**config.mk**
```make
export PLATFORM = ihp-sg13g2
export DESIGN_NAME = reg_file_arb_flat
export DESIGN_NICKNAME = d
export VERILOG_FILES = /design/src/rtl/reg_file_arb_if.sv /design/src/rtl/reg_file_arb.sv /design/src/flat_wrapper.sv
export SDC_FILE = /design/constraint.sdc
export NUM_CORES = 1
export LEC_CHECK = 0
export ABC_CLOCK_PERIOD_IN_PS = 3800
export BUFFER_PORTS_ARGS = -buffer_cell sg13g2_buf_2
export CORE_MARGIN = 25
export CORE_UTILIZATION = 54
export CTS_BUF_LIST = sg13g2_buf_4
export CTS_CLUSTER_SIZE = 4
export DETAILED_ROUTE_END_ITERATION = 8
export PLACE_DENSITY = 0.81
export SYNTH_ARGS = -nofsm -noshare
export SYNTH_HDL_FRONTEND = slang
export SYNTH_SLANG_ARGS = --single-unit
```
**constraint.sdc**
```tcl
create_clock -name clock -period 3.8 [get_ports clock]
set_input_delay 0.38 -clock clock [delete_from_list [all_inputs] [get_ports clock]]
set_output_delay 0.38 -clock clock [all_outputs]
set_load 0.01 [all_outputs]
```
**src/rtl/reg_file_arb_if.sv**
```systemverilog
// Requester-side bus of the arbitrated register file: two packed requester lanes plus shared read return.
// The optional lock lane exists only when REG_ARB_LOCK_EN is defined.
interface reg_file_arb_if #(
    parameter int DATA_W   = 16,
    parameter int NUM_REGS = 8
);
    localparam int ADDR_W = $clog2(NUM_REGS);

    logic [1:0]          req;
    logic [1:0]          we;
    logic [2*ADDR_W-1:0] addr_in;
    logic [2*DATA_W-1:0] wdata_in;
    logic [1:0]          gnt;
    logic [1:0]          rvalid;
    logic [DATA_W-1:0]   rdata_out;
`ifdef REG_ARB_LOCK_EN
    logic [1:0]          lock;
`endif

    modport master (
`ifdef REG_ARB_LOCK_EN
        output lock,
`endif
        output req, we, addr_in, wdata_in,
        input  gnt, rvalid, rdata_out
    );

    modport slave (
`ifdef REG_ARB_LOCK_EN
        input  lock,
`endif
        input  req, we, addr_in, wdata_in,
        output gnt, rvalid, rdata_out
    );
endinterface

```
**src/rtl/reg_file_arb.sv**
```systemverilog
// Two-requester round-robin arbiter in front of a NUM_REGS x DATA_W register file.
// Define REG_ARB_LOCK_EN to add the per-requester grant-hold (lock) behaviour.
module reg_file_arb #(
    parameter int DATA_W   = 16,
    parameter int NUM_REGS = 8
) (
    input  logic            reset,
    input  logic            clock,
    reg_file_arb_if.slave   bus
);
    localparam int ADDR_W = $clog2(NUM_REGS);

    typedef enum logic {PRI_0 = 1'b0, PRI_1 = 1'b1} pri_t;

    pri_t              pri_reg, pri_next;
    logic [DATA_W-1:0] mem_reg [NUM_REGS];
    logic [1:0]        rvalid_reg, rvalid_next;
    logic [DATA_W-1:0] rdata_reg, rdata_next;
    logic [1:0]        gnt;
    logic              sel;
    logic              commit;
    logic              wr_en;
    logic [ADDR_W-1:0] addr_req  [2];
    logic [DATA_W-1:0] wdata_req [2];

`ifdef REG_ARB_LOCK_EN
    logic owner_valid_reg, owner_valid_next;
    logic owner_reg, owner_next;
`endif

    generate
        for (genvar gi = 0; gi < 2; gi++) begin : g_lane
            assign addr_req[gi]  = bus.addr_in[gi*ADDR_W +: ADDR_W];
            assign wdata_req[gi] = bus.wdata_in[gi*DATA_W +: DATA_W];
        end
    endgenerate

    // Grant is purely combinational so a sole requester is served in the same cycle.
    always_comb begin
        gnt = 2'b00;
`ifdef REG_ARB_LOCK_EN
        if (owner_valid_reg && bus.req[owner_reg])
            gnt[owner_reg] = 1'b1;
        else
`endif
        begin
            case (bus.req)
                2'b01:   gnt = 2'b01;
                2'b10:   gnt = 2'b10;
                2'b11:   gnt = (pri_reg == PRI_0) ? 2'b01 : 2'b10;
                default: gnt = 2'b00;
            endcase
        end
    end

    assign sel    = gnt[1];
    assign commit = |gnt;

    always_comb begin
        pri_next    = pri_reg;
        rvalid_next = 2'b00;
        rdata_next  = rdata_reg;
        wr_en       = 1'b0;
        if (commit) begin
            pri_next = sel ? PRI_0 : PRI_1;
            if (bus.we[sel]) begin
                wr_en = 1'b1;
            end else begin
                rvalid_next[sel] = 1'b1;
                rdata_next       = mem_reg[addr_req[sel]];
            end
        end
    end

`ifdef REG_ARB_LOCK_EN
    // An owner that drops req loses ownership at that edge even without a commit.
    always_comb begin
        owner_valid_next = owner_valid_reg;
        owner_next       = owner_reg;
        if (owner_valid_reg && !bus.req[owner_reg])
            owner_valid_next = 1'b0;
        if (commit) begin
            if (bus.lock[sel]) begin
                owner_valid_next = 1'b1;
                owner_next       = sel;
            end else if (owner_valid_reg && owner_reg == sel) begin
                owner_valid_next = 1'b0;
            end
        end
    end

    always_ff @(posedge clock or posedge reset) begin
        if (reset) begin
            owner_valid_reg <= 1'b0;
            owner_reg       <= 1'b0;
        end else begin
            owner_valid_reg <= owner_valid_next;
            owner_reg       <= owner_next;
        end
    end
`endif

    always_ff @(posedge clock or posedge reset) begin
        if (reset) begin
            for (int i = 0; i < NUM_REGS; i++)
                mem_reg[i] <= '0;
            pri_reg    <= PRI_0;
            rvalid_reg <= 2'b00;
            rdata_reg  <= '0;
        end else begin
            if (wr_en)
                mem_reg[addr_req[sel]] <= wdata_req[sel];
            pri_reg    <= pri_next;
            rvalid_reg <= rvalid_next;
            rdata_reg  <= rdata_next;
        end
    end

    assign bus.gnt       = gnt;
    assign bus.rvalid    = rvalid_reg;
    assign bus.rdata_out = rdata_reg;
endmodule
```
**src/flat_wrapper.sv**
```systemverilog
// flat-port wrapper written by rule: the top's interface ports become plain ports
module reg_file_arb_flat 
#(
    parameter int DATA_W   = 16,
    parameter int NUM_REGS = 8
)
  (reset, clock, bus_req, bus_we, bus_addr_in, bus_wdata_in, bus_gnt, bus_rvalid, bus_rdata_out);
  reg_file_arb_if #(.DATA_W(DATA_W), .NUM_REGS(NUM_REGS)) bus_i ();
  input  logic reset;
  input  logic clock;
  input wire logic [$bits(bus_i.req)-1:0] bus_req;
  input wire logic [$bits(bus_i.we)-1:0] bus_we;
  input wire logic [$bits(bus_i.addr_in)-1:0] bus_addr_in;
  input wire logic [$bits(bus_i.wdata_in)-1:0] bus_wdata_in;
  output wire logic [$bits(bus_i.gnt)-1:0] bus_gnt;
  output wire logic [$bits(bus_i.rvalid)-1:0] bus_rvalid;
  output wire logic [$bits(bus_i.rdata_out)-1:0] bus_rdata_out;
  assign bus_i.req = bus_req;
  assign bus_i.we = bus_we;
  assign bus_i.addr_in = bus_addr_in;
  assign bus_i.wdata_in = bus_wdata_in;
  assign bus_gnt = bus_i.gnt;
  assign bus_rvalid = bus_i.rvalid;
  assign bus_rdata_out = bus_i.rdata_out;
  reg_file_arb #(.DATA_W(DATA_W), .NUM_REGS(NUM_REGS)) u_core (.reset(reset), .clock(clock), .bus(bus_i));
endmodule
```
Yosys cells after proc, flatten, opt, wreduce, memory -nomap -nowiden
Index checks and enable logic that the tools add are counted.
Cells by class
  bitwise operators: 3
  equal/unequal tests: 3
  div/mod/pow operators: 0
  add/sub/neg operators: 0
  $lt $le $gt $ge: 5
  multiply operators: 0
  reduce and logical (&&, ||, !) cells: 4
  shift operators: 0
  muxes and demuxes: 23
Operator list (count)
  128-bit bitwise mux: 1
  16-bit two-way mux: 6
  16-bit binary-select mux with 3-bit select: 1
  16-bit demux with 3-bit select: 1
  3-bit two-way mux: 3
  1-bit two-way mux: 6
  2-bit two-way mux: 3
  2-bit one-hot mux with 3 select lines: 1
  2-bit equality test (second input constant): 2
  4-bit >= comparator (second input constant): 1
  4-bit by 1-bit less-than comparator with 1-bit output (second input constant): 1
  3-bit NOT with 4-bit output: 1
  2-bit by 1-bit equality test with 1-bit output (second input constant): 1
  2-bit >= comparator (second input constant): 1
  1-bit logical AND: 2
  1-bit by 2-bit less-than comparator with 1-bit output (second input constant): 1
  1-bit NOT with 2-bit output: 1
  2-bit AND reduction: 1
  2-bit OR reduction: 1
  1-bit demux with 1-bit select: 1
  1-bit >= comparator (second input constant): 1
  1-bit NOT: 1
Storage, ports and cells
  memories: 0
  bits in latches: 0
  logic and storage cells: 49
  flip-flop bits (word level): 147
  output and inout port bits: 20
  bits in read-only memories: 0
  memory bits (writable): 0

Depth between registers and ports, before layout
Gate-level depths: netlist of run 1.
  depth in word-level cells: 12
  depth in mapped cells: 10
  gate-level depth less buffers: 7

Least setup slack after synthesis of run 1
OpenSTA, ideal clock, no wires.
  path type: input -> register
  start point: input port bus_req[0]
  end point: register u_core.rdata_reg[4], in the netlist u_core.bus.rdata_out[4]
  library setup time: 0.127 ns
  path slack: 2.319 ns
  arrival time: 1.354 ns
  stages: 10
  cell sequence: nor2b_1 buf_2 o21ai_1 buf_2 nand2_1 buf_4 buf_4 mux2_1 a221oi_1 a22oi_1
Between the ends
  longest elaborated chain between the ends: 10
  elaborated cells between the ends (all ways): 17
  those cells by class: eq/ne: 3; mux: 9; bitwise: 3; reduce/logical: 2
RTL lines
  start: declaration: line flat_wrapper.sv:11  | input wire logic [$bits(bus_i.req)-1:0] bus_req;
  2-bit equality test or 2-bit by 1-bit equality test with 1-bit output (tied branches): line reg_file_arb.sv:47  | case (bus.req)
  2-bit one-hot mux with 3 select lines (*): line reg_file_arb.sv:47
  1-bit NOT with 2-bit output (not written as such): line reg_file_arb.sv:70  | rdata_next = mem_reg[addr_req[sel]];
  3-bit two-way mux (not written as such) (3 in series): line reg_file_arb.sv:70
  3-bit NOT with 4-bit output (not written as such): line reg_file_arb.sv:70
  16-bit binary-select mux with 3-bit select: line reg_file_arb.sv:70
  16-bit two-way mux (not written as such) (2 in series): line reg_file_arb.sv:70
  end signal: assignment: line reg_file_arb.sv:115  | rdata_reg <= rdata_next;
  end: declaration: line reg_file_arb.sv:18  | logic [DATA_W-1:0] rdata_reg, rdata_next;
Mark *: on every way between the ends. The rest lies on a longest branch, timed or not. The select of a mux whose other input is x is not followed.
A chain may end at the register's enable or synchronous reset.

Worst setup path in the final report of run 1
  start point: register u_core.pri_reg
  end point: register u_core.rdata_reg[9], in the netlist u_core.bus.rdata_out[9]
Between the ends
  longest elaborated chain between the ends: 10
  elaborated cells between the ends (all ways): 15
  those cells by class: mux: 10; bitwise: 3; reduce/logical: 2
RTL lines
  start: declaration: line reg_file_arb.sv:15  | pri_t pri_reg, pri_next;
  start signal: assignment: line reg_file_arb.sv:113  | pri_reg <= pri_next;
  2-bit two-way mux (*): line reg_file_arb.sv:50  | 2'b11: gnt = (pri_reg == PRI_0) ? 2'b01 : 2'b10;
  2-bit one-hot mux with 3 select lines (*): line reg_file_arb.sv:47
  1-bit NOT with 2-bit output (not written as such): line reg_file_arb.sv:70
  3-bit two-way mux (not written as such) (3 in series): line reg_file_arb.sv:70
  3-bit NOT with 4-bit output (not written as such): line reg_file_arb.sv:70
  16-bit binary-select mux with 3-bit select: line reg_file_arb.sv:70
  16-bit two-way mux (not written as such) (2 in series): line reg_file_arb.sv:70
Marks and branches as above.

==> results.sh, run 1 <==
export IMPL_wire_per_inst_microns=37.2
export IMPL_route_metal3_wl_mm=12.9
export IMPL_clk_latency_ns=0.40
export IMPL_fin_setup_tns_ns=0
export IMPL_syn_area_sq_mm=0.0135
export IMPL_grt_pass1_vias=5755
export IMPL_drv_fanout=1
export IMPL_run_status="finished, violations left"
export IMPL_worstPathRequired_ns=4.05
export IMPL_cap_violations=0
export IMPL_cts_setup_buffers=0
export IMPL_post_cts_resized=0
export IMPL_wl_metal4_mm=1.37
export IMPL_finalWeightedCongestion=0.507
export IMPL_synth_top_area_cell="dfrbpq_1"
export IMPL_finClkSkew_ns=0.0147
export IMPL_clk_transition_reported_paths_ns=0.04
export IMPL_startpoint_type="register"
export IMPL_cts_root_buf="buf_4"
export IMPL_worstHoldStart="bus_we[1]"
export IMPL_layout_commonest_cell="mux2_1"
export IMPL_crit_path_max_fanout=7
export IMPL_cts_sinks=147
export IMPL_path_cells="nor2b_1, o21ai_1, nand2_1, buf_1, buf_1, mux2_1, a221oi_1, a22oi_1"
export IMPL_min_path_type="primary input to register"
export IMPL_drive_gt1_share_pct=16.1
export IMPL_cpMostUsedCell="buf_1"
export IMPL_synthTopCellsByArea="dfrbpq_1 53%, mux2_1 23%, o21ai_1 2.3%"
export IMPL_violations="max-fanout violations"
export IMPL_yosysSeqAreaShare_pct=53.2
export IMPL_worstReg2RegStart="u_core.pri_reg"
export IMPL_core_area_sq_mm=0.0244
export IMPL_cts_buffers=49
export IMPL_dr_total_vias=5532
export IMPL_grt_pass1_wl_mm=42.6
export IMPL_postRouteAntennaNets=0
export IMPL_yosysUniqueCellTypes=32
export IMPL_arrival_ns=2.64
export IMPL_final_core_util_pct=59.8
export IMPL_taps=0
export IMPL_hold_buffers=0
export IMPL_place_inst=696
export IMPL_min_period_over_period_pct=62.8
export IMPL_fin_nets=791
export IMPL_finalWirelength_mm=28.2
export IMPL_drv_slew=0
export IMPL_grt_setup_unrepaired="false"
export IMPL_final_cells=758
export IMPL_startpoint="u_core.pri_reg"
export IMPL_fmax_mhz=419
export IMPL_reg2reg_slack_ns=1.41
export IMPL_grt_max_degree=17
export IMPL_hpwl_mm=21.0
export IMPL_endpoint_kind="register"
export IMPL_holdWs_ns=0.143
export IMPL_yosys_register_bits=147
export IMPL_final_cell_mix="174 x mux2_1, 147 x dfrbpq_1, 68 x buf_1"
export IMPL_grt_remaining_overflow=0
export IMPL_setup_viol=0
export IMPL_first_iter_violations=347
export IMPL_largest_reg_flops=128
export IMPL_area_growth_pct=7.80
export IMPL_initial_utilization_pct=55.5
export IMPL_ios=64
export IMPL_slew_headroom_pct=75.8
export IMPL_antenna_cells=0
export IMPL_synth_area_per_cell_sq_um=21.5
export IMPL_cts_tree="done"
export IMPL_hold_violations=0
export IMPL_finalCriticalPeriod_ns=2.39
export IMPL_portBuffers=63
export IMPL_cpPeakStageDelay_ns=0.54
export IMPL_yosys_warnings=1
export IMPL_cts_max_level=5
export IMPL_fillers=1222
export IMPL_drcViolationCount=0
export IMPL_synth_top_area_share_pct=53.2
export IMPL_first_pass_iters=4
export IMPL_dieHeight_microns=208
export IMPL_fp_row_count=41
export IMPL_critPathKind="register to register"
export IMPL_p_per_area_mw_per_mm2=327
export IMPL_syn_nets=673
export IMPL_cpMaxStageDelayCell="nand2_1"
export IMPL_die_area_sq_mm=0.0434
export IMPL_grt_usage_pct=8.65
export IMPL_ir_worst_vdd_mv=3.00
export IMPL_antenna_found_initial=0
export IMPL_synth_cells=629
export IMPL_wl_metal2_mm=13.8
export IMPL_via_per_inst=7.30
export IMPL_tightestPinTransition_ns=0.608
export IMPL_cts_buffer_depth=3
export IMPL_die_w_microns=208
export IMPL_leakagePower_nw=704
-- metrics by stage --
| stage | power, mW | area, sq um | worst slack, ns |
|---|---|---|---|
| after global placement | 3.85 | 13800 | 1.19 |
| final | 4.78 | 14600 | 1.41 |
| after CTS | 4.77 | 14600 | 1.52 |
| after global routing | 4.95 | 14600 | 1.29 |
| after detailed placement | 3.90 | 13800 | 1.17 |
| after floorplan | 3.66 | 13500 | 0.706 |
-- synthesized netlist by cell type --
| master | n |
|---|---|
| and3_1 | 4 |
| a22oi_1 | 28 |
| buf_2 | 32 |
| mux2_1 | 174 |
| nand2b_2 | 2 |
| a21oi_1 | 16 |
| buf_1 | 10 |
| inv_1 | 29 |
| nand2_2 | 1 |
| nor3_1 | 5 |
| buf_8 | 12 |
| or2_1 | 5 |
| a21oi_2 | 3 |
| nand2b_1 | 9 |
| nor4_1 | 2 |
| nor2_1 | 16 |
| dfrbpq_1 | 147 |
| nand3_1 | 18 |
| inv_2 | 1 |
| nor2_2 | 1 |
| nand4_1 | 5 |
| nor4_2 | 1 |
| o21ai_1 | 35 |
| a221oi_1 | 15 |
| nor2b_1 | 1 |
| and4_1 | 4 |
| buf_4 | 10 |
| nand2_1 | 11 |
| a21o_1 | 21 |
| inv_4 | 1 |
| and2_1 | 9 |
| mux4_1 | 1 |
-- worst paths after layout --
| check | end | cells after the start |
|---|---|---|
| setup / recovery | u_core.bus.rdata_out[9] | 8 |
| hold / removal | u_core.bus.rvalid[1] | 2 |
| setup reg to reg | u_core.bus.rdata_out[9] | 8 |
| hold reg to reg | u_core.bus.rdata_out[3] | 2 |
| max in group asynchronous | u_core.bus.rdata_out[15] | 6 |
| min in group asynchronous | u_core.mem_reg[104] | 2 |
-- power breakdown --
group,switching (mW),internal (mW)
sequential,0.222,2.88
clock,0.408,0.481
combinational,0.331,0.452
-- area by class of cell --
type / instances / area (sq um) / share of cell area, %
flip-flops and latches: 147 / 7200 / 49.3
multi-input cells: 387 / 5370 / 36.8
repair buffers: 131 / 1070 / 7.30
clock buffers: 49 / 711 / 4.87
inverters: 31 / 176 / 1.21
clock inverters: 13 / 70.8 / 0.485
-- metal layers --
layer | vias up | global-route usage [%] | part of all wire (%)
Metal2 | 2668 | 20.8 | 49
Metal3 | 236 | 14.2 | 46
Metal5 | - | 0.0244 | 0.31
Metal4 | 13 | 0.288 | 4.9
Metal1 | 2615 | - | -
-- critical path, delay by kind of cell, from the launching register on --
family | cells | cell delay (ns)
compound gates | 3 | 0.75
buf+inv | 2 | 0.47
flops | 1 | 0.21
mux | 1 | 0.16
simple gates | 2 | 0.67
-- cell families after synthesis --
| group | after synthesis | share of synthesized area (%) |
|---|---|---|
| AOI/OAI and AO/OA | 118 | 9.56 |
| buffers and inverters | 95 | 7.14 |
| DFF | 147 | 53.2 |
| muxes | 175 | 23.6 |
| and+or+nand+nor | 94 | 6.50 |
(Power assumes the default switching activity.)
==> run 2, diff against run 1 <==
- ABC_CLOCK_PERIOD_IN_PS: 3800 -> 2009
- PLACE_DENSITY: 0.81 -> 0.84
- clock period: 3.8 -> 2.01 ns (I/O delays scaled with it)
==> results.sh, run 2 (synthesis gave the netlist of run 1 again) <==
export IMPL_run_status="finished, violations left"
export IMPL_violations="max-fanout violations"
export IMPL_worst_r2r_cell_count=8
export IMPL_critPathKind="register to output pin"
export IMPL_dpl_instance_area_sq_mm=0.0140
export IMPL_p_per_area_mw_per_mm2=612
export IMPL_seqCellArea_sq_mm=0.00720
export IMPL_first_pass_iters=5
export IMPL_holdWs_ns=0.0289
export IMPL_cts_setup_buffers=0
export IMPL_taps=0
export IMPL_final_cell_mix="174 x mux2_1, 147 x dfrbpq_1, 74 x buf_2"
export IMPL_via_per_inst=7.29
export IMPL_arrival_ns=1.57
export IMPL_worstPathRequired_ns=1.81
export IMPL_portBuffers=63
export IMPL_die_area_sq_mm=0.0434
export IMPL_setup_viol=0
export IMPL_cts_buffer_depth=3
export IMPL_worstReg2RegStart="u_core.pri_reg"
export IMPL_hpwl_mm=21.6
export IMPL_final_area_sq_mm=0.0148
export IMPL_ios=64
export IMPL_postRouteAntennaNets=0
export IMPL_multi_input_area_sq_mm=0.00537
export IMPL_slew_headroom_pct=84.3
export IMPL_finalWeightedCongestion=0.536
export IMPL_ir_worst_vdd_mv=3.75
export IMPL_fp_row_count=41
export IMPL_largest_reg_flops=128
export IMPL_antenna_cells=0
export IMPL_cts_max_level=5
export IMPL_grt_remaining_overflow=0
export IMPL_fin_setup_tns_ns=0
export IMPL_cts_sinks=147
export IMPL_startpoint_type="register"
export IMPL_hold_violations=0
export IMPL_crit_path_max_fanout=8
export IMPL_cts_root_buf="buf_4"
export IMPL_min_path_type="primary input to register"
export IMPL_worstHoldStart="bus_req[0]"
export IMPL_initial_utilization_pct=55.5
export IMPL_area_growth_pct=9.27
export IMPL_cts_buffers=49
export IMPL_endpoint_kind="output pin"
export IMPL_drv_slew=0
export IMPL_fin_nets=811
export IMPL_grt_max_degree=17
export IMPL_layout_commonest_cell="mux2_1"
export IMPL_fmax_mhz=566
export IMPL_antenna_found_initial=0
export IMPL_tightestPinTransition_ns=0.395
export IMPL_wire_per_inst_microns=36.8
export IMPL_grt_setup_unrepaired="false"
export IMPL_power_total_mw=9.05
export IMPL_grt_pass1_vias=5860
export IMPL_startpoint="u_core.pri_reg"
export IMPL_drive_gt1_share_pct=17.5
export IMPL_reg2reg_slack_ns=0.25
export IMPL_clk_latency_ns=0.39
export IMPL_cap_violations=0
export IMPL_core_area_sq_mm=0.0244
export IMPL_min_period_over_period_pct=87.9
export IMPL_finalCriticalPeriod_ns=1.77
export IMPL_drv_fanout=1
export IMPL_finClkSkew_ns=0.0124
export IMPL_hold_depth=3
export IMPL_first_iter_violations=347
export IMPL_clk_transition_reported_paths_ns=0.04
export IMPL_die_w_microns=208
export IMPL_leakagePower_nw=703
export IMPL_finalWirelength_mm=28.6
export IMPL_fillers=1176
export IMPL_dieHeight_microns=208
export IMPL_final_core_util_pct=60.6
export IMPL_cts_tree="done"
export IMPL_grt_pass1_wl_mm=43.4
export IMPL_drcViolationCount=0
export IMPL_dr_total_vias=5669
export IMPL_grt_usage_pct=8.91
[run 2: cell count changes in the layout (fill, tap and decap cells not counted), sizes merged]
cell,previous run,this run
buf,180,198
dlygate4sd3,0,2
[run 2: final cells by class]
class	instances	area share [%]
Clock buffer	49	4.81
Clock inverter	13	0.478
Inverter	31	1.20
Multi-Input combinational cell	387	36.3
Sequential cell	147	48.7
Timing Repair Buffer	151	8.54
[run 2: final timing paths]
kind | end
worst min register to register | u_core.bus.rdata_out[3]
max in group asynchronous | u_core.mem_reg[81]
min in group asynchronous | u_core.mem_reg[88]
worst max register to register | u_core.mem_reg[104]
worst max-delay path | bus_gnt[1]
worst min-delay path | u_core.bus.rvalid[0]
[run 2: metal layers]
metal	vias up	share of wire [%]	wire, microns	GRT usage [%]
Metal1	2657	-	-	-
Metal2	2761	49	14000	21.3
Metal3	244	46	13100	14.5
Metal4	7	5.3	1530	0.627
Metal5	-	0.15	44	0
[run 2: worst max-delay path, stage by stage, from the launching register on]
cell and delay (ns):
dfrbpq_1 0.22, nand2b_2 0.16, nand2_2 0.10, inv_4 0.06, buf_1 0.17, buf_1 0.29
buf_2 0.16
[run 2: through the flow]
stage | setup WS, ns | cells
after CTS | 0.212 | 778
after floorplan | 0.322 | 629
after global routing | 0.0837 | 778
final | 0.243 | 778
after detailed placement | 0.174 | 714
after global placement | 0.265 | 714
[run 2: where the power goes]
part	switching (mW)	internal, mW
Sequential	0.421	5.45
Clock	0.770	0.909
Combinational	0.632	0.866
Total	1.82	7.23
[run 2: what timing repair did]
action | 4_1_cts | 5_1_grt
resized for setup | 0 | 0
endpoints found under the hold margin | 2 | 0
hold buffers | 2 | 0
==> run 3, diff against run 2 <==
- HOLD_SLACK_MARGIN: not set -> 0.12
==> results.sh, run 3 (synthesis gave the netlist of run 1 again) <==
export IMPL_run_status="finished, violations left"
export IMPL_violations="max-fanout violations"
export IMPL_clk_transition_reported_paths_ns=0.04
export IMPL_fp_row_count=41
export IMPL_drv_slew=0
export IMPL_drcViolationCount=0
export IMPL_portBuffers=63
export IMPL_final_area_sq_mm=0.0148
export IMPL_reg2reg_slack_ns=0.25
export IMPL_cts_tree="done"
export IMPL_cts_sinks=147
export IMPL_grt_max_degree=17
export IMPL_seqCellArea_sq_mm=0.00720
export IMPL_die_area_sq_mm=0.0434
export IMPL_leakagePower_nw=703
export IMPL_rr_endpoint="u_core.mem_reg[107]"
export IMPL_grt_remaining_overflow=0
export IMPL_p_per_area_mw_per_mm2=610
export IMPL_core_area_sq_mm=0.0244
export IMPL_dieHeight_microns=208
export IMPL_largest_reg_flops=128
export IMPL_antenna_found_initial=0
export IMPL_route_metal3_wl_mm=13.1
export IMPL_die_w_microns=208
export IMPL_cts_root_buf="buf_4"
export IMPL_multi_input_area_sq_mm=0.00537
export IMPL_wl_metal4_mm=1.68
export IMPL_slew_headroom_pct=84.6
export IMPL_initial_utilization_pct=55.5
export IMPL_dr_total_vias=5622
export IMPL_hold_violations=0
export IMPL_grt_usage_pct=8.92
export IMPL_hold_depth=5
export IMPL_dpl_instance_area_sq_mm=0.0140
export IMPL_endpoint_kind="output pin"
export IMPL_worstReg2RegStart="u_core.pri_reg"
export IMPL_hold_path_endpoint="u_core.bus.rdata_out[3]"
export IMPL_critPathKind="register to output pin"
export IMPL_setup_viol=0
export IMPL_taps=0
export IMPL_ios=64
export IMPL_grt_pass1_vias=5873
export IMPL_clk_latency_ns=0.39
export IMPL_finalCriticalPeriod_ns=1.76
export IMPL_cts_max_level=5
export IMPL_drv_fanout=1
export IMPL_cts_setup_buffers=0
export IMPL_fin_ws_ns=0.247
export IMPL_antenna_cells=0
export IMPL_hold_buffers=4
export IMPL_crit_path_max_fanout=8
export IMPL_fmax_mhz=567
export IMPL_first_iter_violations=372
export IMPL_finalWirelength_mm=28.6
export IMPL_ir_worst_vdd_mv=3.75
export IMPL_area_growth_pct=9.52
export IMPL_drive_gt1_share_pct=17.4
export IMPL_first_pass_iters=4
export IMPL_layout_commonest_cell="mux2_1"
export IMPL_fillers=1172
export IMPL_final_cell_mix="174 x mux2_1, 147 x dfrbpq_1, 74 x buf_2"
export IMPL_tightestPinTransition_ns=0.387
export IMPL_postRouteAntennaNets=0
export IMPL_min_period_over_period_pct=87.7
export IMPL_cts_buffer_depth=3
export IMPL_pre_cts_ws_ns=0.174
export IMPL_fin_setup_tns_ns=0
export IMPL_wire_per_inst_microns=36.7
export IMPL_min_path_type="primary input to register"
export IMPL_arrival_ns=1.56
export IMPL_via_per_inst=7.21
export IMPL_grt_setup_unrepaired="false"
export IMPL_holdWs_ns=0.185
export IMPL_finClkSkew_ns=0.0110
export IMPL_finalWeightedCongestion=0.536
export IMPL_startpoint_type="register"
export IMPL_hpwl_mm=21.6
export IMPL_worstPathRequired_ns=1.81
export IMPL_wl_metal2_mm=13.8
export IMPL_cap_violations=0
export IMPL_worstHoldStart="bus_addr_in[1]"
export IMPL_grt_pass1_wl_mm=43.5
export IMPL_cts_buffers=49
export IMPL_fin_nets=813
export IMPL_worst_r2r_cell_count=8
export IMPL_post_cts_resized=0
-- run 3: cell types whose count changed in the layout (fill, tap and decap cells not counted) --
cell,before,now
dlygate4sd3_1,2,4
-- run 3: worst max-delay path by stage --
| stage | start | end | slack [ns] |
|---|---|---|---|
| floorplan | reset | u_core.bus.rdata_out[0] | 0.32 |
| detailed placement | bus_req[1] | u_core.bus.rdata_out[2] | 0.17 |
| global route | u_core.pri_reg | bus_gnt[1] | 0.08 |
| finish | u_core.pri_reg | bus_gnt[1] | 0.25 |
| CTS | u_core.pri_reg | bus_gnt[1] | 0.21 |
| global placement | bus_req[1] | u_core.bus.rdata_out[2] | 0.26 |
-- run 3: critical path: stages, from the launching register on --
cell	delay, ns
dfrbpq_1	0.22
nand2b_2	0.16
nand2_2	0.10
inv_4	0.06
buf_1	0.17
buf_1	0.29
buf_2	0.16
-- run 3: where the power goes --
part           internal, mW  switching [mW]  total, mW
sequential             5.45           0.419       5.87
combinational         0.869           0.634       1.50
clock                 0.909           0.767       1.68
total                  7.23            1.82       9.05
-- run 3: final cells by class --
| type | count | area share [%] |
|---|---|---|
| multi-input cells | 387 | 36.2 |
| flip-flops and latches | 147 | 48.6 |
| clock inverters | 13 | 0.477 |
| repair buffers | 153 | 8.74 |
| clock buffers | 49 | 4.80 |
| inverters | 31 | 1.20 |
-- run 3: metal layers --
| metal | track usage (%) | vias up | part of all wire, % |
|---|---|---|---|
| Metal5 | 0 | - | 0.049 |
| Metal4 | 0.627 | 4 | 5.9 |
| Metal3 | 14.5 | 251 | 46 |
| Metal2 | 21.3 | 2709 | 48 |
| Metal1 | - | 2658 | - |
-- run 3: per-stage QoR --
stage / instances / utilization [%] / total power [mW]
CTS: 780 / 60.8 / 9.04
global route: 780 / 60.8 / 9.39
detailed placement: 714 / 57.3 / 7.39
floorplan: 629 / - / 6.90
global placement: 714 / 57.3 / 7.29
finish: 780 / 60.8 / 9.05
